File: src/rtl/hazard_scoreboard_pkg.sv
// mips_hazard_pkg: opcode/funct codes, Tuse/Tnew constants, forwarding
// select encodings and the instruction-class enum shared by the hazard
// scoreboard and its decoder. MULT/DIV related classes are only produced
// when MDU_HAZARD_EN is defined.
package mips_hazard_pkg;

    // Primary opcodes
    localparam logic [5:0] OP_SPECIAL = 6'h00;
    localparam logic [5:0] OP_J       = 6'h02;
    localparam logic [5:0] OP_JAL     = 6'h03;
    localparam logic [5:0] OP_BEQ     = 6'h04;
    localparam logic [5:0] OP_BNE     = 6'h05;
    localparam logic [5:0] OP_BLEZ    = 6'h06;
    localparam logic [5:0] OP_BGTZ    = 6'h07;
    localparam logic [5:0] OP_ADDI    = 6'h08;
    localparam logic [5:0] OP_ADDIU   = 6'h09;
    localparam logic [5:0] OP_SLTI    = 6'h0a;
    localparam logic [5:0] OP_SLTIU   = 6'h0b;
    localparam logic [5:0] OP_ANDI    = 6'h0c;
    localparam logic [5:0] OP_ORI     = 6'h0d;
    localparam logic [5:0] OP_XORI    = 6'h0e;
    localparam logic [5:0] OP_LUI     = 6'h0f;
    localparam logic [5:0] OP_LB      = 6'h20;
    localparam logic [5:0] OP_LH      = 6'h21;
    localparam logic [5:0] OP_LW      = 6'h23;
    localparam logic [5:0] OP_LBU     = 6'h24;
    localparam logic [5:0] OP_LHU     = 6'h25;
    localparam logic [5:0] OP_SB      = 6'h28;
    localparam logic [5:0] OP_SH      = 6'h29;
    localparam logic [5:0] OP_SW      = 6'h2b;

    // SPECIAL funct codes
    localparam logic [5:0] FN_SLL   = 6'h00;
    localparam logic [5:0] FN_SRL   = 6'h02;
    localparam logic [5:0] FN_SRA   = 6'h03;
    localparam logic [5:0] FN_JR    = 6'h08;
    localparam logic [5:0] FN_JALR  = 6'h09;
    localparam logic [5:0] FN_MFHI  = 6'h10;
    localparam logic [5:0] FN_MTHI  = 6'h11;
    localparam logic [5:0] FN_MFLO  = 6'h12;
    localparam logic [5:0] FN_MTLO  = 6'h13;
    localparam logic [5:0] FN_MULT  = 6'h18;
    localparam logic [5:0] FN_MULTU = 6'h19;
    localparam logic [5:0] FN_DIV   = 6'h1a;
    localparam logic [5:0] FN_DIVU  = 6'h1b;
    localparam logic [5:0] FN_ADD   = 6'h20;
    localparam logic [5:0] FN_ADDU  = 6'h21;
    localparam logic [5:0] FN_SUB   = 6'h22;
    localparam logic [5:0] FN_SUBU  = 6'h23;
    localparam logic [5:0] FN_AND   = 6'h24;
    localparam logic [5:0] FN_OR    = 6'h25;
    localparam logic [5:0] FN_XOR   = 6'h26;
    localparam logic [5:0] FN_NOR   = 6'h27;
    localparam logic [5:0] FN_SLT   = 6'h2a;
    localparam logic [5:0] FN_SLTU  = 6'h2b;

    // Tuse: cycles after D before the operand is consumed.
    // TUSE_NONE marks an unused source; it exceeds every Tnew so never stalls.
    localparam logic [1:0] TUSE_0    = 2'd0;
    localparam logic [1:0] TUSE_1    = 2'd1;
    localparam logic [1:0] TUSE_2    = 2'd2;
    localparam logic [1:0] TUSE_NONE = 2'd3;

    // Tnew at E entry: cycles until the result exists in the pipe.
    localparam logic [1:0] TNEW_0 = 2'd0;
    localparam logic [1:0] TNEW_1 = 2'd1;
    localparam logic [1:0] TNEW_2 = 2'd2;

    // Bypass select encodings
    localparam logic [1:0] FWD_RF = 2'd0;
    localparam logic [1:0] FWD_W  = 2'd1;
    localparam logic [1:0] FWD_M  = 2'd2;
    localparam logic [1:0] FWD_E  = 2'd3;

    typedef enum logic [3:0] {
        CLS_NOP,
        CLS_CAL_R,
        CLS_CAL_I,
        CLS_LOAD,
        CLS_STORE,
        CLS_BRANCH,
        CLS_J,
        CLS_JAL,
        CLS_JR,
        CLS_JALR,
        CLS_MULT,
        CLS_DIV,
        CLS_MF,
        CLS_MT
    } instr_class_t;

endpackage

File: src/rtl/hazard_scoreboard_decode.sv
// hazard_decode: combinational instruction -> {rs, rt, dst, tuse_rs,
// tuse_rt, tnew, class}. Unused source fields are reported as register 0
// so they can never match a producer. MULT/DIV/MFHI/MFLO/MTHI/MTLO are
// decoded only when MDU_HAZARD_EN is defined; otherwise they act as nop.
module hazard_decode
    import mips_hazard_pkg::*;
#(
    parameter int REG_AW = 5,
    parameter int TNEW_W = 2
) (
    input  logic [31:0]       i_instr,
    output logic [REG_AW-1:0] o_rs,
    output logic [REG_AW-1:0] o_rt,
    output logic [REG_AW-1:0] o_dst,
    output logic [TNEW_W-1:0] o_tuse_rs,
    output logic [TNEW_W-1:0] o_tuse_rt,
    output logic [TNEW_W-1:0] o_tnew,
    output instr_class_t      o_cls
);

    localparam logic [TNEW_W-1:0] L_U0   = TNEW_W'(TUSE_0);
    localparam logic [TNEW_W-1:0] L_U1   = TNEW_W'(TUSE_1);
    localparam logic [TNEW_W-1:0] L_U2   = TNEW_W'(TUSE_2);
    localparam logic [TNEW_W-1:0] L_NONE = TNEW_W'(TUSE_NONE);
    localparam logic [TNEW_W-1:0] L_N0   = TNEW_W'(TNEW_0);
    localparam logic [TNEW_W-1:0] L_N1   = TNEW_W'(TNEW_1);
    localparam logic [TNEW_W-1:0] L_N2   = TNEW_W'(TNEW_2);

    logic [5:0]        w_op;
    logic [5:0]        w_fn;
    logic [REG_AW-1:0] w_rs_f;
    logic [REG_AW-1:0] w_rt_f;
    logic [REG_AW-1:0] w_rd_f;
    logic              w_unused_shamt;

    assign w_op           = i_instr[31:26];
    assign w_fn           = i_instr[5:0];
    assign w_rs_f         = REG_AW'(i_instr[25:21]);
    assign w_rt_f         = REG_AW'(i_instr[20:16]);
    assign w_rd_f         = REG_AW'(i_instr[15:11]);
    assign w_unused_shamt = ^i_instr[10:6];

    // Classify the instruction and assign its operand timing and destination
    always_comb begin
        o_cls     = CLS_NOP;
        o_dst     = '0;
        o_tnew    = L_N0;
        o_tuse_rs = L_NONE;
        o_tuse_rt = L_NONE;
        case (w_op)
            OP_SPECIAL: begin
                case (w_fn)
                    FN_JR: begin
                        o_cls     = CLS_JR;
                        o_tuse_rs = L_U0;
                    end
                    FN_JALR: begin
                        o_cls     = CLS_JALR;
                        o_tuse_rs = L_U0;
                        o_dst     = w_rd_f;
                        o_tnew    = L_N0;
                    end
                    FN_ADD, FN_ADDU, FN_SUB, FN_SUBU, FN_AND, FN_OR,
                    FN_XOR, FN_NOR, FN_SLT, FN_SLTU: begin
                        o_cls     = CLS_CAL_R;
                        o_tuse_rs = L_U1;
                        o_tuse_rt = L_U1;
                        o_dst     = w_rd_f;
                        o_tnew    = L_N1;
                    end
                    FN_SLL, FN_SRL, FN_SRA: begin
                        o_cls     = CLS_CAL_R;
                        o_tuse_rt = L_U1;
                        o_dst     = w_rd_f;
                        o_tnew    = L_N1;
                    end
`ifdef MDU_HAZARD_EN
                    FN_MULT, FN_MULTU: begin
                        o_cls     = CLS_MULT;
                        o_tuse_rs = L_U1;
                        o_tuse_rt = L_U1;
                    end
                    FN_DIV, FN_DIVU: begin
                        o_cls     = CLS_DIV;
                        o_tuse_rs = L_U1;
                        o_tuse_rt = L_U1;
                    end
                    FN_MFHI, FN_MFLO: begin
                        o_cls  = CLS_MF;
                        o_dst  = w_rd_f;
                        o_tnew = L_N1;
                    end
                    FN_MTHI, FN_MTLO: begin
                        o_cls     = CLS_MT;
                        o_tuse_rs = L_U1;
                    end
`endif
                    default: ;
                endcase
            end
            OP_J: o_cls = CLS_J;
            OP_JAL: begin
                o_cls  = CLS_JAL;
                o_dst  = REG_AW'(31);
                o_tnew = L_N0;
            end
            OP_BEQ, OP_BNE: begin
                o_cls     = CLS_BRANCH;
                o_tuse_rs = L_U0;
                o_tuse_rt = L_U0;
            end
            OP_BLEZ, OP_BGTZ: begin
                o_cls     = CLS_BRANCH;
                o_tuse_rs = L_U0;
            end
            OP_ADDI, OP_ADDIU, OP_SLTI, OP_SLTIU, OP_ANDI, OP_ORI,
            OP_XORI, OP_LUI: begin
                o_cls     = CLS_CAL_I;
                o_tuse_rs = L_U1;
                o_dst     = w_rt_f;
                o_tnew    = L_N1;
            end
            OP_LB, OP_LH, OP_LW, OP_LBU, OP_LHU: begin
                o_cls     = CLS_LOAD;
                o_tuse_rs = L_U1;
                o_dst     = w_rt_f;
                o_tnew    = L_N2;
            end
            OP_SB, OP_SH, OP_SW: begin
                o_cls     = CLS_STORE;
                o_tuse_rs = L_U1;
                o_tuse_rt = L_U2;
            end
            default: ;
        endcase
    end

    // Unused sources read as $0 so they never hit a comparator
    assign o_rs = (o_tuse_rs != L_NONE) ? w_rs_f : '0;
    assign o_rt = (o_tuse_rt != L_NONE) ? w_rt_f : '0;

endmodule

File: src/rtl/hazard_scoreboard.sv
// hazard_scoreboard: stall/forward controller for the 5-stage MIPS pipe.
// Keeps its own E/M/W shadow of {rs, rt, dst, tnew, class}, derives the
// stall and every bypass select combinationally from that shadow and the
// D-stage instruction. With MDU_HAZARD_EN defined a MULT/DIV busy counter
// adds HI/LO stalls; without it md_start/md_busy stay low.
module hazard_scoreboard
    import mips_hazard_pkg::*;
#(
    parameter int REG_AW      = 5,
    parameter int TNEW_W      = 2,
    parameter int MULT_CYCLES = 5,
    parameter int DIV_CYCLES  = 10
) (
    input  logic        clk,
    input  logic        reset,
    input  logic [31:0] instr_d,
    output logic        stall,
    output logic [1:0]  fwd_rs_d,
    output logic [1:0]  fwd_rt_d,
    output logic [1:0]  fwd_rs_e,
    output logic [1:0]  fwd_rt_e,
    output logic        fwd_rt_m,
    output logic        md_start,
    output logic        md_busy
);

    // D-stage decode
    logic [REG_AW-1:0] w_d_rs, w_d_rt, w_d_dst;
    logic [TNEW_W-1:0] w_d_tuse_rs, w_d_tuse_rt, w_d_tnew;
    instr_class_t      w_d_cls;

    hazard_decode #(
        .REG_AW (REG_AW),
        .TNEW_W (TNEW_W)
    ) u_decode (
        .i_instr   (instr_d),
        .o_rs      (w_d_rs),
        .o_rt      (w_d_rt),
        .o_dst     (w_d_dst),
        .o_tuse_rs (w_d_tuse_rs),
        .o_tuse_rt (w_d_tuse_rt),
        .o_tnew    (w_d_tnew),
        .o_cls     (w_d_cls)
    );

    // Shadow pipeline (only the fields each stage's comparators need)
    logic [REG_AW-1:0] r_e_rs, r_e_rt, r_e_dst;
    logic [TNEW_W-1:0] r_e_tnew;
    instr_class_t      r_e_cls;
    logic [REG_AW-1:0] r_m_rt, r_m_dst;
    logic [TNEW_W-1:0] r_m_tnew;
    logic              r_m_rt_fwd_done;
    logic [REG_AW-1:0] r_w_dst;
    logic [TNEW_W-1:0] r_w_tnew;

    // Per-source comparator lanes: index 0 = rs, 1 = rt
    logic [REG_AW-1:0] w_d_src  [2];
    logic [TNEW_W-1:0] w_d_tuse [2];
    logic [REG_AW-1:0] w_e_src  [2];
    logic              w_src_stall [2];
    logic [1:0]        w_fwd_d  [2];
    logic [1:0]        w_fwd_e  [2];
    logic              w_md_stall;

    assign w_d_src[0]  = w_d_rs;
    assign w_d_src[1]  = w_d_rt;
    assign w_d_tuse[0] = w_d_tuse_rs;
    assign w_d_tuse[1] = w_d_tuse_rt;
    assign w_e_src[0]  = r_e_rs;
    assign w_e_src[1]  = r_e_rt;

    function automatic logic [TNEW_W-1:0] f_tnew_dec(input logic [TNEW_W-1:0] t);
        return (t == '0) ? '0 : t - TNEW_W'(1);
    endfunction

    genvar gi;
    generate
        for (gi = 0; gi < 2; gi++) begin : g_src
            // A producer still needing more cycles than the consumer can wait stalls D
            assign w_src_stall[gi] = (w_d_src[gi] != '0) &&
                ((r_e_dst == w_d_src[gi] && r_e_tnew > w_d_tuse[gi]) ||
                 (r_m_dst == w_d_src[gi] && r_m_tnew > w_d_tuse[gi]));

            // Youngest match decides: ready -> forward, not ready -> hide older stages
            assign w_fwd_d[gi] =
                (w_d_src[gi] == '0)      ? FWD_RF :
                (r_e_dst == w_d_src[gi]) ? ((r_e_tnew == '0) ? FWD_E : FWD_RF) :
                (r_m_dst == w_d_src[gi]) ? ((r_m_tnew == '0) ? FWD_M : FWD_RF) :
                (r_w_dst == w_d_src[gi] && r_w_tnew == '0) ? FWD_W : FWD_RF;

            assign w_fwd_e[gi] =
                (w_e_src[gi] == '0)      ? FWD_RF :
                (r_m_dst == w_e_src[gi]) ? ((r_m_tnew == '0) ? FWD_M : FWD_RF) :
                (r_w_dst == w_e_src[gi] && r_w_tnew == '0) ? FWD_W : FWD_RF;
        end
    endgenerate

    assign fwd_rs_d = w_fwd_d[0];
    assign fwd_rt_d = w_fwd_d[1];
    assign fwd_rs_e = w_fwd_e[0];
    assign fwd_rt_e = w_fwd_e[1];

    // Store data needs the W bypass only if the producer was not yet ready
    // when the store sat in E; otherwise the value already rides in the pipe.
    assign fwd_rt_m = (r_m_rt != '0) && (r_w_dst == r_m_rt) &&
                      (r_w_tnew == '0) && !r_m_rt_fwd_done;

    // Never true in the default build: the decoder cannot emit these classes
    assign md_start = (r_e_cls == CLS_MULT) || (r_e_cls == CLS_DIV);

`ifdef MDU_HAZARD_EN
    localparam int MD_MAX = (DIV_CYCLES > MULT_CYCLES) ? DIV_CYCLES : MULT_CYCLES;
    localparam int MD_CW  = $clog2(MD_MAX + 1);

    logic [MD_CW-1:0] r_md_cnt;
    logic             w_d_is_md;

    // Busy counter: load on launch, then count down to idle
    always_ff @(posedge clk) begin
        if (reset) begin
            r_md_cnt <= '0;
        end else if (md_start) begin
            r_md_cnt <= (r_e_cls == CLS_DIV) ? MD_CW'(DIV_CYCLES) : MD_CW'(MULT_CYCLES);
        end else if (r_md_cnt != '0) begin
            r_md_cnt <= r_md_cnt - MD_CW'(1);
        end
    end

    assign md_busy    = (r_md_cnt != '0);
    assign w_d_is_md  = (w_d_cls == CLS_MULT) || (w_d_cls == CLS_DIV) ||
                        (w_d_cls == CLS_MF)   || (w_d_cls == CLS_MT);
    assign w_md_stall = w_d_is_md && (md_start || md_busy);
`else
    assign md_busy    = 1'b0;
    assign w_md_stall = 1'b0;
`endif

    assign stall = w_src_stall[0] | w_src_stall[1] | w_md_stall;

    // Advance the shadow pipe; a stalled D turns into a bubble in E
    always_ff @(posedge clk) begin
        if (reset) begin
            r_e_rs          <= '0;
            r_e_rt          <= '0;
            r_e_dst         <= '0;
            r_e_tnew        <= '0;
            r_e_cls         <= CLS_NOP;
            r_m_rt          <= '0;
            r_m_dst         <= '0;
            r_m_tnew        <= '0;
            r_m_rt_fwd_done <= 1'b0;
            r_w_dst         <= '0;
            r_w_tnew        <= '0;
        end else begin
            if (stall) begin
                r_e_rs   <= '0;
                r_e_rt   <= '0;
                r_e_dst  <= '0;
                r_e_tnew <= '0;
                r_e_cls  <= CLS_NOP;
            end else begin
                r_e_rs   <= w_d_rs;
                r_e_rt   <= w_d_rt;
                r_e_dst  <= w_d_dst;
                r_e_tnew <= w_d_tnew;
                r_e_cls  <= w_d_cls;
            end
            r_m_rt          <= r_e_rt;
            r_m_dst         <= r_e_dst;
            r_m_tnew        <= f_tnew_dec(r_e_tnew);
            r_m_rt_fwd_done <= (w_fwd_e[1] == FWD_M);
            r_w_dst         <= r_m_dst;
            r_w_tnew        <= f_tnew_dec(r_m_tnew);
        end
    end

endmodule

File: config.mk
export PLATFORM = ihp-sg13g2
export DESIGN_NAME = hazard_scoreboard
export DESIGN_NICKNAME = d
export VERILOG_FILES = /design/src/rtl/hazard_scoreboard_pkg.sv /design/src/rtl/hazard_scoreboard_decode.sv /design/src/rtl/hazard_scoreboard.sv
export SDC_FILE = /design/constraint.sdc
export NUM_CORES = 1
export LEC_CHECK = 0
export BUFFER_PORTS_ARGS = -buffer_cell sg13g2_buf_2
export CORE_MARGIN = 22
export CORE_UTILIZATION = 50
export DETAILED_ROUTE_END_ITERATION = 10
export HOLD_SLACK_MARGIN = 0.05
export PLACE_DENSITY = 0.74
export SYNTH_ARGS = -nofsm -noshare
export SYNTH_HDL_FRONTEND = slang
export SYNTH_SLANG_ARGS = --single-unit
File: constraint.sdc
create_clock -name clk -period 2.6 [get_ports clk]
set_clock_uncertainty 0.2 [all_clocks]
set_input_delay 0.52 -clock clk [delete_from_list [all_inputs] [get_ports clk]]
set_output_delay 0.52 -clock clk [all_outputs]
set_load 0.1 [all_outputs]
==> Yosys cells after proc, flatten, opt, wreduce, memory -nomap -nowiden <==
Index checks and enable logic that the tools add are counted.
{ "totals": {"register_bits": 41, "inputBits": 34, "wordCells": 141, "output_inout_bits": 12} }
{ "op_classes": {"order_cmp": 4, "addsub": 2, "n_mux": 28, "reduce_logical": 43, "eq_ne": 52, "bitwise": 1} }
{ "op_table": {"columns": ["op", "count"], "rows": [
  ["equality test 6 bit, second input constant", 18],
  ["equality test 6 x 4 -> 1 bit, second input constant", 10],
  ["equality test 5 bit", 11],
  ["one-hot mux 4 bit (7 select lines)", 1],
  ["2-to-1 mux 2 bit", 13],
  ["OR reduction 13 bit", 2],
  ["equality test 6 x 2 -> 1 bit, second input constant", 4],
  ["equality test 6 x 3 -> 1 bit, second input constant", 4],
  ["logical NOT 5 bit", 4],
  ["one-hot mux 2 bit (3 select lines)", 3],
  ["OR reduction 16 bit", 1],
  ["2-to-1 mux 5 bit", 3],
  ["one-hot mux 5 bit (3 select lines)", 1],
  ["nonzero test 5 bit", 3],
  ["OR reduction 14 bit", 1],
  ["logical AND 1 bit", 13],
  ["logical NOT 6 bit", 2],
  ["one-hot mux 4 bit (3 select lines)", 1],
  ["OR reduction 10 bit", 1],
  ["OR reduction 2 bit", 5],
  ["equality test 4 bit, second input constant", 2],
  ["> comparator 2 bit", 4],
  ["OR reduction 8 bit", 1],
  ["logical NOT 2 bit", 3],
  ["11 further kinds", 19]
]} }

==> Logic depth before layout (Yosys ltp) <==
Gate-level depths: netlist of the first run.
{ "logic_depth": {"word_depth": 12, "mapped_depth": 12, "ltp_nobuf": 8} }

==> Modules after synthesis <==
Synthesis of the first run repeated with hierarchy kept, for this count alone.
{ "unflattened": {"hier_cells": 363, "area_unflattened_um2": 5452.2} }
{ "modules_own_cells": {"columns": ["module", "seq_area_each_um2", "area_each_um2", "instances", "cells_each"], "rows": [
  ["hazard_scoreboard", 1959.6, 4374.5, 1, 256],
  ["hazard_decode", 0.0, 1077.7, 1, 107]
]} }

==> Worst setup path after synthesis of the first run <==
Ideal clock, no wire load.
{ "synth_path": {"path_type": "input-to-output", "startpoint": "input port instr_d[29]", "endpoint": "output port fwd_rs_d[1]", "setup_slack_ns": -0.343, "n_path_buf": 3, "arrival_ns": 2.223, "path_stages": 11, "required_time_ns": 1.880, "path_cell_list": "buf_8 > or3_1 > nor4_1 > o21ai_1 > buf_2 > buf_4 > a21o_1 > a22oi_1 > nand2_1 > mux2_1 > nor2_1"} }
{ "synth_between": {"elab_chain_len": 9, "elab_cells_between_ends": 32, "cone_classes": "23 x eq/ne; 5 x mux; 4 x reduce/logical"} }
{ "synth_rtl": {"columns": ["item", "line_no", "source"], "rows": [
  ["start, declared", "hazard_scoreboard.sv:16", "input logic [31:0] instr_d,"],
  ["equality test 6 x 4 -> 1 bit (tied with other cells)", "hazard_scoreboard_decode.sv:50", "case (w_op)"],
  ["OR reduction 16 bit (no source line) or OR reduction 4 bit (tied branches)", null, null],
  ["one-hot mux 2 bit (3 select lines) (*)", "hazard_scoreboard_decode.sv:50", null],
  ["inequality test 2 bit (*)", "hazard_scoreboard_decode.sv:139", "assign o_rs = (o_tuse_rs != L_NONE) ? w_rs_f : '0;"],
  ["2-to-1 mux 5 bit (*)", "hazard_scoreboard_decode.sv:139", null],
  ["equality test 5 bit", "hazard_scoreboard.sv:88", "(r_m_dst == w_d_src[gi]) ? ((r_m_tnew == '0) ? FWD_M : FWD_RF) :"],
  ["2-to-1 mux 2 bit", "hazard_scoreboard.sv:88", null],
  ["2-to-1 mux 2 bit", "hazard_scoreboard.sv:87", "(r_e_dst == w_d_src[gi]) ? ((r_e_tnew == '0) ? FWD_E : FWD_RF) :"],
  ["2-to-1 mux 2 bit (*)", "hazard_scoreboard.sv:86", "(w_d_src[gi] == '0) ? FWD_RF :"],
  ["end, declared", "hazard_scoreboard.sv:18", "output logic [1:0] fwd_rs_d,"]
]} }
Every way passes the cells marked *; elsewhere a longest branch is shown, timed or not.

==> Final worst setup path of the first run <==
{ "layout_path": {"startpoint": "input port instr_d[29]", "endpoint": "output port stall"} }
{ "layout_between": {"elab_chain_len": 10, "elab_cells_between_ends": 50, "cone_classes": "4 x order compare; 26 x eq/ne; 4 x mux; 1 x bitwise; 15 x reduce/logical"} }
{ "layout_rtl": {"columns": ["item", "line_no", "source"], "rows": [
  ["equality test 6 x 4 -> 1 bit (tied with other cells)", "hazard_scoreboard_decode.sv:50", null],
  ["OR reduction 16 bit (no source line) (tied with other cells)", null, null],
  ["one-hot mux 2 bit (3 select lines)", "hazard_scoreboard_decode.sv:50", null],
  ["inequality test 2 bit, on equally long branches", "hazard_scoreboard_decode.sv:139, hazard_scoreboard_decode.sv:140", null],
  ["2-to-1 mux 5 bit, on equally long branches", "hazard_scoreboard_decode.sv:139, hazard_scoreboard_decode.sv:140", null],
  ["equality test 5 bit, on equally long branches", "hazard_scoreboard.sv:81, hazard_scoreboard.sv:82", null],
  ["logical AND 1 bit, on equally long branches", "hazard_scoreboard.sv:81, hazard_scoreboard.sv:82", null],
  ["logical OR 1 bit", "hazard_scoreboard.sv:81", "((r_e_dst == w_d_src[gi] && r_e_tnew > w_d_tuse[gi]) ||"],
  ["logical AND 1 bit", "hazard_scoreboard.sv:80", "assign w_src_stall[gi] = (w_d_src[gi] != '0) &&"],
  ["bitwise OR 1 bit (*)", "hazard_scoreboard.sv:138", "assign stall = w_src_stall[0] | w_src_stall[1] | w_md_stall;"],
  ["end, declared", "hazard_scoreboard.sv:17", "output logic stall,"]
]} }
Marked as above.

==> results.cfg, run 1 <==
[status]
status = finished with violations
violations = negative setup slack

[floorplan]
die-height_um = 153
die_area_mm2 = 0.0235
ios = 46
std_cell_rows = 28
floorplan.tapcells = 0
core_mm2 = 0.0115
start_util_pct = 51.7
die_w_um = 153

[clocking]
htree_levels = 3
cts-buffers-inserted = 9
cts_buffer_depth = 2
cts_root_buf = buf_4
postCtsHoldBufs = 0
clock-sinks = 40
clkTransAtPathRegs_ns = 0.04
worstSkewPairLatency_ns = 0.23
cts_tree = built

[power_and_ir_drop]
internal_power_w = 0.00111
share_comb_of_total_power_pct = 21.4
power_w = 0.00143
switching_share_pct = 22.0
clkPwrFrac_pct = 18.6
power_leakage_nw = 277
power_density_mw_per_mm2 = 181
p_sw_w = 0.000314
pwr-share-seq_pct = 60.0
peakVddDrop_v = 0.00236

[global_routing]
grt_start_max_net_pins = 9
grt_pass1_wl_um = 22400
grt.overflow.total = 0
grt_use_total_pct = 8.35
antenna_found_initial = 0
grt_pass1_vias = 3455

[timing]
setup_viol = 5
grt_setup_unrepaired = true
slew_viol_final = 0
tightestPinTransition_ns = 0.292
drv_fanout = 0
slew_headroom_pct = 88.4
timing.final.ws_setup_ns = -0.164
fin_crit_ns = 2.76
min_period_over_period_pct = 106
hold_violations = 0
fmax_mhz = 362

[final_layout]
multi_input_area_mm2 = 0.00349
seq_area_mm2 = 0.00196
syn2layout_area_growth_pct = 32.7
final_cell_mix = buf_1 (110), buf_2 (42), dfrbpq_1 (40), tiehi (40), nand3_1 (36)
drive_gt1_share_pct = 19.0
post-route-util_pct = 68.6
layout_commonest_cell = buf_1
fill_cells = 574
stdcell_area_mm2 = 0.00791
layout.nets = 646
antennaDiodeCount = 0

[detailed_routing]
ant_nets = 0
first_pass_iters = 5
wirelength_metal2_um = 7610
metal3WireLength_um = 5680
wl_metal4_um = 1280
via_per_inst = 5.99
drcViolationCount = 0
wl_per_cell_um = 23.9
drt_iter0_markers = 346
routed_wl_um = 14600
vias = 3655

[run]
cap_viol_max_count = 0

[worst_setup_path]
r2r_slack_ns = 0.40
rr_startpoint = r_m_dst[4]
worstPathArrival_ns = 2.04
crit_fanout = 4
end_kind = primary output
critPathRequiredTime_ns = 1.88
reg2reg_depth = 17
r2r-end = r_e_rs[4]
critPathKind = primary input to primary output
cp-start-kind = primary input

[placement]
gp_congestion = 0.521
io_buffers = 39
dpl_cell_area_mm2 = 0.00703
place_hpwl_um = 10600
dpl_worst_slack_ns = -0.110

[yosys]
syn-cell-area_mm2 = 0.00596
ys_types = 38
synth_seq_cells = 40
syn_area_per_cell_um2 = 13.9
synthTopCellsByArea = dfrbpq_1 (33%), xnor2_1 (6.6%), nand3_1 (5.5%), nor2_1 (4.5%), o21ai_1 (3.8%)
ys_seq_area_share_pct = 32.9
synth_warnings = 1
yosysTopAreaCellShare_pct = 32.9
yosys.area.top_type = dfrbpq_1
synthCells = 430

[worst_hold_path]
min_from = r_e_rt[0]
hold_end = r_m_rt[0]
min_path_type = register to register
holdPathStages = 1
metrics by stage:
stage / TNS (ns) / std cells / hold WS (ns)
finish: -0.420 / 610 / 0.126
global route: -0.922 / 610 / 0.142
CTS: -0.124 / 604 / 0.127
detailed placement: -0.372 / 553 / 0.109
global placement: -0.253 / 553 / 0.106
floorplan: -0.0757 / 469 / 0.0758
power by group through the flow:
stage	logic [W]	clock network [W]	registers, W
3_3_place_gp	0.000254	0	0.000866
5_1_grt	0.000328	0.000297	0.000856
2_1_floorplan	0.000185	0	0.000859
6_report	0.000306	0.000266	0.000856
4_1_cts	0.000278	0.000274	0.000856
3_5_place_dp	0.000260	0	0.000866
sequential cells by signal (all words and copies together) (netlist names):
register / cells
r_e_rs: 5
r_e_cls: 3
r_e_dst: 5
r_m_tnew: 2
r_m_rt_fwd_done: 1
r_m_rt: 5
r_e_rt: 5
r_w_tnew: 2
r_w_dst: 5
r_m_dst: 5
r_e_tnew: 2
metal layers:
metal   global-route usage, %  share of wire (%)
Metal5                      0               0.17
Metal4                  0.704                8.8
Metal3                   11.3                 39
Metal2                   22.9                 52
cell type report:
class	instances	share of cell area, %
inverters	27	1.86
flip-flops and latches	40	24.8
clock buffers	9	1.65
multi-input cells	319	44.1
tie cells	41	3.76
repair buffers	174	23.9
how the worst max path moves through the flow:
stage / depth (start not counted) / endpoint / from / slack [ns]
after detailed placement: 11 / stall / instr_d[29] / -0.11
after global routing: 14 / fwd_rt_d[1] / instr_d[29] / -0.23
after floorplan: 11 / fwd_rs_d[1] / instr_d[29] / -0.07
after global placement: 12 / stall / instr_d[1] / -0.07
final: 14 / stall / instr_d[29] / -0.16
after CTS: 12 / fwd_rt_d[1] / instr_d[30] / -0.06
cells by family after synthesis:
| family | synth area share (%) |
|---|---|
| buf+inv | 10.6 |
| compound gates | 11.7 |
| flops | 32.9 |
| xor+xnor | 7.79 |
| simple gates | 36.3 |
| mux | 0.609 |
| other cells | 0.244 |
worst max-delay path: stages:
cell,delay [ns]
buf_16,0.05
buf_8,0.06
nand3b_1,0.11
buf_1,0.10
nor3_2,0.15
buf_1,0.13
buf_2,0.09
nor3_1,0.04
a21oi_2,0.13
a21oi_2,0.08
a22oi_1,0.11
nor2_2,0.07
or4_2,0.28
buf_16,0.11
synth_stat cells:
library cell,instances
a21oi_1,12
nand2_1,23
or2_1,9
nand2b_1,10
or4_1,3
a21oi_2,1
nand3_1,36
and2_1,7
xnor2_1,27
tiehi,1
nor2b_2,1
nor3_2,8
nor4_2,5
or3_1,2
xor2_1,5
tielo,1
nor4_1,11
mux2_1,2
a22oi_1,9
dfrbpq_1,40
a21o_1,8
nand4_1,8
buf_4,5
buf_16,1
and4_1,7
nor2_2,1
buf_8,6
nor2_1,37
nand3b_1,10
nor3_1,16
nor2b_1,22
and3_1,3
o21ai_1,25
inv_1,27
buf_2,3
buf_1,27
and3_2,1
a221oi_1,10
timing repair:
item,CTS,global route
pin swaps,28,26
setup buffers,42,13
setup endpoints to repair,5,25
gates resized for setup,18,30
(Power assumes the default switching activity.)
==> run 2: changes to the inputs <==
--- a/config.mk
+++ b/config.mk
@@ -8,6 +8,7 @@
 export BUFFER_PORTS_ARGS = -buffer_cell sg13g2_buf_2
 export CORE_MARGIN = 22
 export CORE_UTILIZATION = 50
+export CTS_BUF_LIST = sg13g2_buf_16
 export DETAILED_ROUTE_END_ITERATION = 10
 export HOLD_SLACK_MARGIN = 0.05
 export PLACE_DENSITY = 0.74
==> results.cfg, run 2 (synthesis results as in run 1) <==
[global_routing]
grt_pass1_wl_um = 21500
top_usage_layer = Metal2
grt_pass1_vias = 3342
grt_start_max_net_pins = 9
grt_use_metal3_pct = 11.0
grt.overflow.total = 0
grt_use_total_pct = 8.09
antenna_found_initial = 0
grtUsagemetal4_pct = 0.489
grt_use_metal2_pct = 22.3

[clocking]
worstSkewPairLatency_ns = 0.16
cts_root_buf = buf_16
clock-sinks = 40
clkTransAtPathRegs_ns = 0.02
cts_buffer_depth = 2
htree_levels = 3
cts_tree = built
postCtsHoldBufs = 0
cts-buffers-inserted = 9

[timing]
min_period_over_period_pct = 102
hold_violations = 0
setup_viol = 5
slew_viol_final = 0
slew_headroom_pct = 88.4
timing.final.ws_setup_ns = -0.0561
fin_crit_ns = 2.66
drv_fanout = 0
tightestPinTransition_ns = 0.291
fmax_mhz = 376
grt_setup_unrepaired = true

[final_layout]
syn2layout_area_growth_pct = 33.5
antennaDiodeCount = 0
stdcell_area_mm2 = 0.00796
final_cell_mix = buf_1 (89), buf_2 (41), dfrbpq_1 (40), tiehi (40), nand3_1 (36)
multi_input_area_mm2 = 0.00346
fill_cells = 557
drive_gt1_share_pct = 18.5
layout_commonest_cell = buf_1
layout.nets = 624
seq_area_mm2 = 0.00196

[worst_setup_path]
rr_startpoint = r_m_dst[4]
crit_start = instr_d[3]
end_kind = primary output
critPathRequiredTime_ns = 1.88
slowest_stage = or4_2
r2r-end = r_e_cls[2]
cp_top_family = simple AND/OR/NAND/NOR gates
reg2reg_depth = 17
r2r_slack_ns = 0.41
crit_end = stall
crit_chain = buf_2 > buf_2 > nand2b_1 > a221oi_1 > buf_2 > nor2_2 > o21ai_1 > a221oi_1 > and2_1 > or4_2 > buf_16
cp.depth = 11
cp-start-kind = primary input
critPathKind = primary input to primary output
max_stage_delay_ns = 0.28
crit_fanout = 6
cp_num_buf_inv = 4
path_common_cell = buf_2
worstPathArrival_ns = 1.94

[power_and_ir_drop]
power_w = 0.00186
peakVddDrop_v = 0.0108
power_density_mw_per_mm2 = 233
power_leakage_nw = 282

[detailed_routing]
ant_nets = 0
drt_iter0_markers = 297
drcViolationCount = 0
via_per_inst = 6.02
routed_wl_um = 13900
wl_per_cell_um = 23.7
first_pass_iters = 4
vias = 3539

[status]
violations = negative setup slack
status = finished with violations

[placement]
gp_congestion = 0.521
dpl_worst_slack_ns = -0.110
dpl_cell_area_mm2 = 0.00703
io_buffers = 39
place_hpwl_um = 10600

[run]
cap_viol_max_count = 0

[floorplan]
ios = 46
die-height_um = 153
std_cell_rows = 28
die_area_mm2 = 0.0235
core_mm2 = 0.0115
start_util_pct = 51.7
die_w_um = 153
floorplan.tapcells = 0

[worst_hold_path]
holdPathStages = 1
min_path_type = register to register
run 2: report_power, final:
group          internal [W]  switching (W)
Sequential         0.000850      0.0000109
Clock              0.000502       0.000200
Combinational      0.000134       0.000159
Total               0.00149       0.000370
run 2: what timing repair did:
| item | in CTS | in global routing |
|---|---|---|
| setup endpoints to repair | 5 | 25 |
| cloned | 0 | 0 |
| setup buffers | 17 | 11 |
| gates resized for setup | 18 | 22 |
| pin swaps | 27 | 18 |
run 2: worst register-to-register path: stages, from the launching register on:
cell	delay (ns)
dfrbpq_1	0.32
xnor2_1	0.15
nand3_1	0.11
o21ai_1	0.06
nand3_1	0.11
a22oi_1	0.15
nand3_1	0.14
buf_1	0.10
buf_1	0.06
buf_2	0.07
buf_1	0.07
buf_1	0.07
buf_1	0.06
buf_1	0.07
nand4_1	0.05
buf_4	0.14
buf_8	0.10
nor3_2	0.03
run 2: worst min path at each step:
stage                 from          end  slack (ns)
2_1_floorplan  r_e_tnew[0]  r_m_tnew[0]        0.08
6_report         r_e_rt[0]    r_m_rt[0]        0.12
3_5_place_dp     r_e_rt[0]    r_m_rt[0]        0.11
4_1_cts          r_e_rt[0]    r_m_rt[0]        0.12
5_1_grt          r_e_rt[0]    r_m_rt[0]        0.13
3_3_place_gp     r_e_rt[1]    r_m_rt[1]        0.11
run 2: layer usage:
layer	part of all wire (%)	routed length [µm]
Metal5	0.18	25
Metal2	54	7470
Metal4	7.7	1070
Metal3	38	5350
run 2: final cells by class:
type | count | area share (%)
clock buffer | 9 | 5.13
inverter | 27 | 1.85
multi-input combinational | 319 | 43.5
sequential | 40 | 24.6
tie | 41 | 3.74
timing repair buffer | 152 | 21.2
run 2: stage by stage:
stage               instances  setup TNS, ns  hold slack [ns]  utilization [%]
floorplan                 469        -0.0757           0.0758                -
global placement          553         -0.253            0.106             61.0
detailed placement        553         -0.372            0.109             61.0
CTS                       579         -0.137            0.122             66.8
global route              588          -1.45            0.134             69.0
finish                    588         -0.177            0.120             69.0
==> run 3: changes to the inputs <==
==> constraint.sdc (replaced) <==
create_clock -name clk -period 2.6 [get_ports clk]
set_clock_uncertainty 0.2 [all_clocks]
set_input_delay 0.52 -clock clk [delete_from_list [all_inputs] [get_ports clk]]
set_output_delay 0.52 -clock clk [all_outputs]
set_load 0.01 [all_outputs]
==> results.cfg, run 3 (synthesis results as in run 1) <==
[status]
status = finished with violations
violations = negative setup slack

[floorplan]
die_w_um = 153
start_util_pct = 51.7
die_area_mm2 = 0.0235
die-height_um = 153
floorplan.tapcells = 0
core_mm2 = 0.0115
std_cell_rows = 28
ios = 46

[global_routing]
grt_use_total_pct = 7.62
grt.overflow.total = 0
grt_start_max_net_pins = 9
grt_pass1_vias = 3177
antenna_found_initial = 0
grt_pass1_wl_um = 20400

[timing]
whs_ns = 0.118
fin_crit_ns = 2.63
slew_viol_final = 0
grt_setup_unrepaired = true
tightestPinTransition_ns = 0.276
setup_viol = 2
timing.final.ws_setup_ns = -0.0299
slew_headroom_pct = 89.0
hold_violations = 0
min_period_over_period_pct = 101
fmax_mhz = 380
drv_fanout = 0

[worst_setup_path]
cp-start-kind = primary input
critPathKind = primary input to primary output
crit_start = instr_d[29]
critPathRequiredTime_ns = 1.88
r2r-end = r_e_rt[0]
crit_fanout = 7
rr_startpoint = r_m_dst[2]
worstPathArrival_ns = 1.91
end_kind = primary output
reg2reg_depth = 12
r2r_slack_ns = 0.61

[clocking]
postCtsHoldBufs = 0
cts_tree = built
cts_root_buf = buf_16
clkTransAtPathRegs_ns = 0.02
cts-buffers-inserted = 9
htree_levels = 3
clock-sinks = 40
cts_buffer_depth = 2
worstSkewPairLatency_ns = 0.16

[detailed_routing]
via_per_inst = 6.00
metal3WireLength_um = 5110
drt_iter0_markers = 218
wl_per_cell_um = 23.8
wirelength_metal2_um = 6970
first_pass_iters = 4
ant_nets = 0
routed.top_layer = Metal5
vias = 3344
routed_wl_um = 13300
drcViolationCount = 0
wl_metal4_um = 1150

[placement]
io_buffers = 39
dpl_worst_slack_ns = -0.172
place_hpwl_um = 10100
gp_congestion = 0.521

[power_and_ir_drop]
power_w = 0.00179
power_density_mw_per_mm2 = 240
peakVddDrop_v = 0.00383
power_leakage_nw = 298

[final_layout]
drive_gt1_share_pct = 18.1
layout_commonest_cell = buf_1
syn2layout_area_growth_pct = 25.0
layout.nets = 593
final_cell_mix = buf_1 (62), buf_2 (44), dfrbpq_1 (40), tiehi (40), nand3_1 (36)
antennaDiodeCount = 0

[run]
cap_viol_max_count = 0

[worst_hold_path]
min_from = r_e_rt[4]
holdPathStages = 1
min_path_type = register to register
hold_end = r_m_rt[4]
run 3: cell count changes in the layout (fill, tap and decap cells not counted), moves of 2 or more:
cell	before	now
buf_16	17	11
buf_1	89	62
a21o_1	6	8
buf_2	41	44
a21o_2	2	0
buf_8	11	8
buf_4	3	5
run 3: critical path: stages:
cell and delay (ns):
buf_16 0.06, or3_1 0.18, nor4_2 0.14, o21ai_1 0.09, buf_2 0.13, buf_1 0.08, a21o_1 0.10, a22oi_1 0.10
buf_2 0.11, nand2_2 0.08, mux2_1 0.15, nor2_2 0.08, buf_2 0.09
run 3: power breakdown:
group | total [W] | switching (W) | internal [W]
clock network | 0.000701 | 0.000199 | 0.000502
registers | 0.000859 | 0.00000951 | 0.000850
logic | 0.000230 | 0.000117 | 0.000114
total | 0.00179 | 0.000325 | 0.00147
run 3: worst max path at each step:
stage / to / slack [ns] / cells after the start
after global routing: fwd_rs_d[1] / -0.13 / 13
after CTS: stall / -0.008 / 13
after floorplan: fwd_rs_d[0] / 0.13 / 11
after global placement: r_e_rt[1] / -0.12 / 11
final: fwd_rs_d[1] / -0.03 / 13
after detailed placement: r_e_rt[0] / -0.17 / 11
run 3: routing by layer:
layer,GRT usage [%],up-vias
Metal5,0,-
Metal4,0.548,8
Metal3,10.5,167
Metal2,20.8,1445
Metal1,-,1724
run 3: metrics by stage:
stage	TNS, ns	utilization (%)	area [µm²]	instances
final	-0.0329	64.6	7450	557
after global routing	-0.520	64.6	7450	557
after CTS	-0.00989	62.0	7150	543
after detailed placement	-2.56	57.3	6600	528
after global placement	-1.60	57.3	6600	528
after floorplan	0	-	6240	469
run 3: area by class of cell:
| type | count | area, µm² |
|---|---|---|
| repair buffers | 121 | 1200 |
| clock buffers | 9 | 408 |
| multi-input cells | 319 | 3440 |
| fillers | 613 | 4080 |
| inverters | 27 | 147 |
| flip-flops and latches | 40 | 1960 |
| tie cells | 41 | 298 |
run 3: what timing repair did:
action                                  in CTS  in global routing
pin swaps                                    7                 19
endpoints found under the setup margin       7                 22
setup buffers                                6                 14
resized for setup                           12                 25
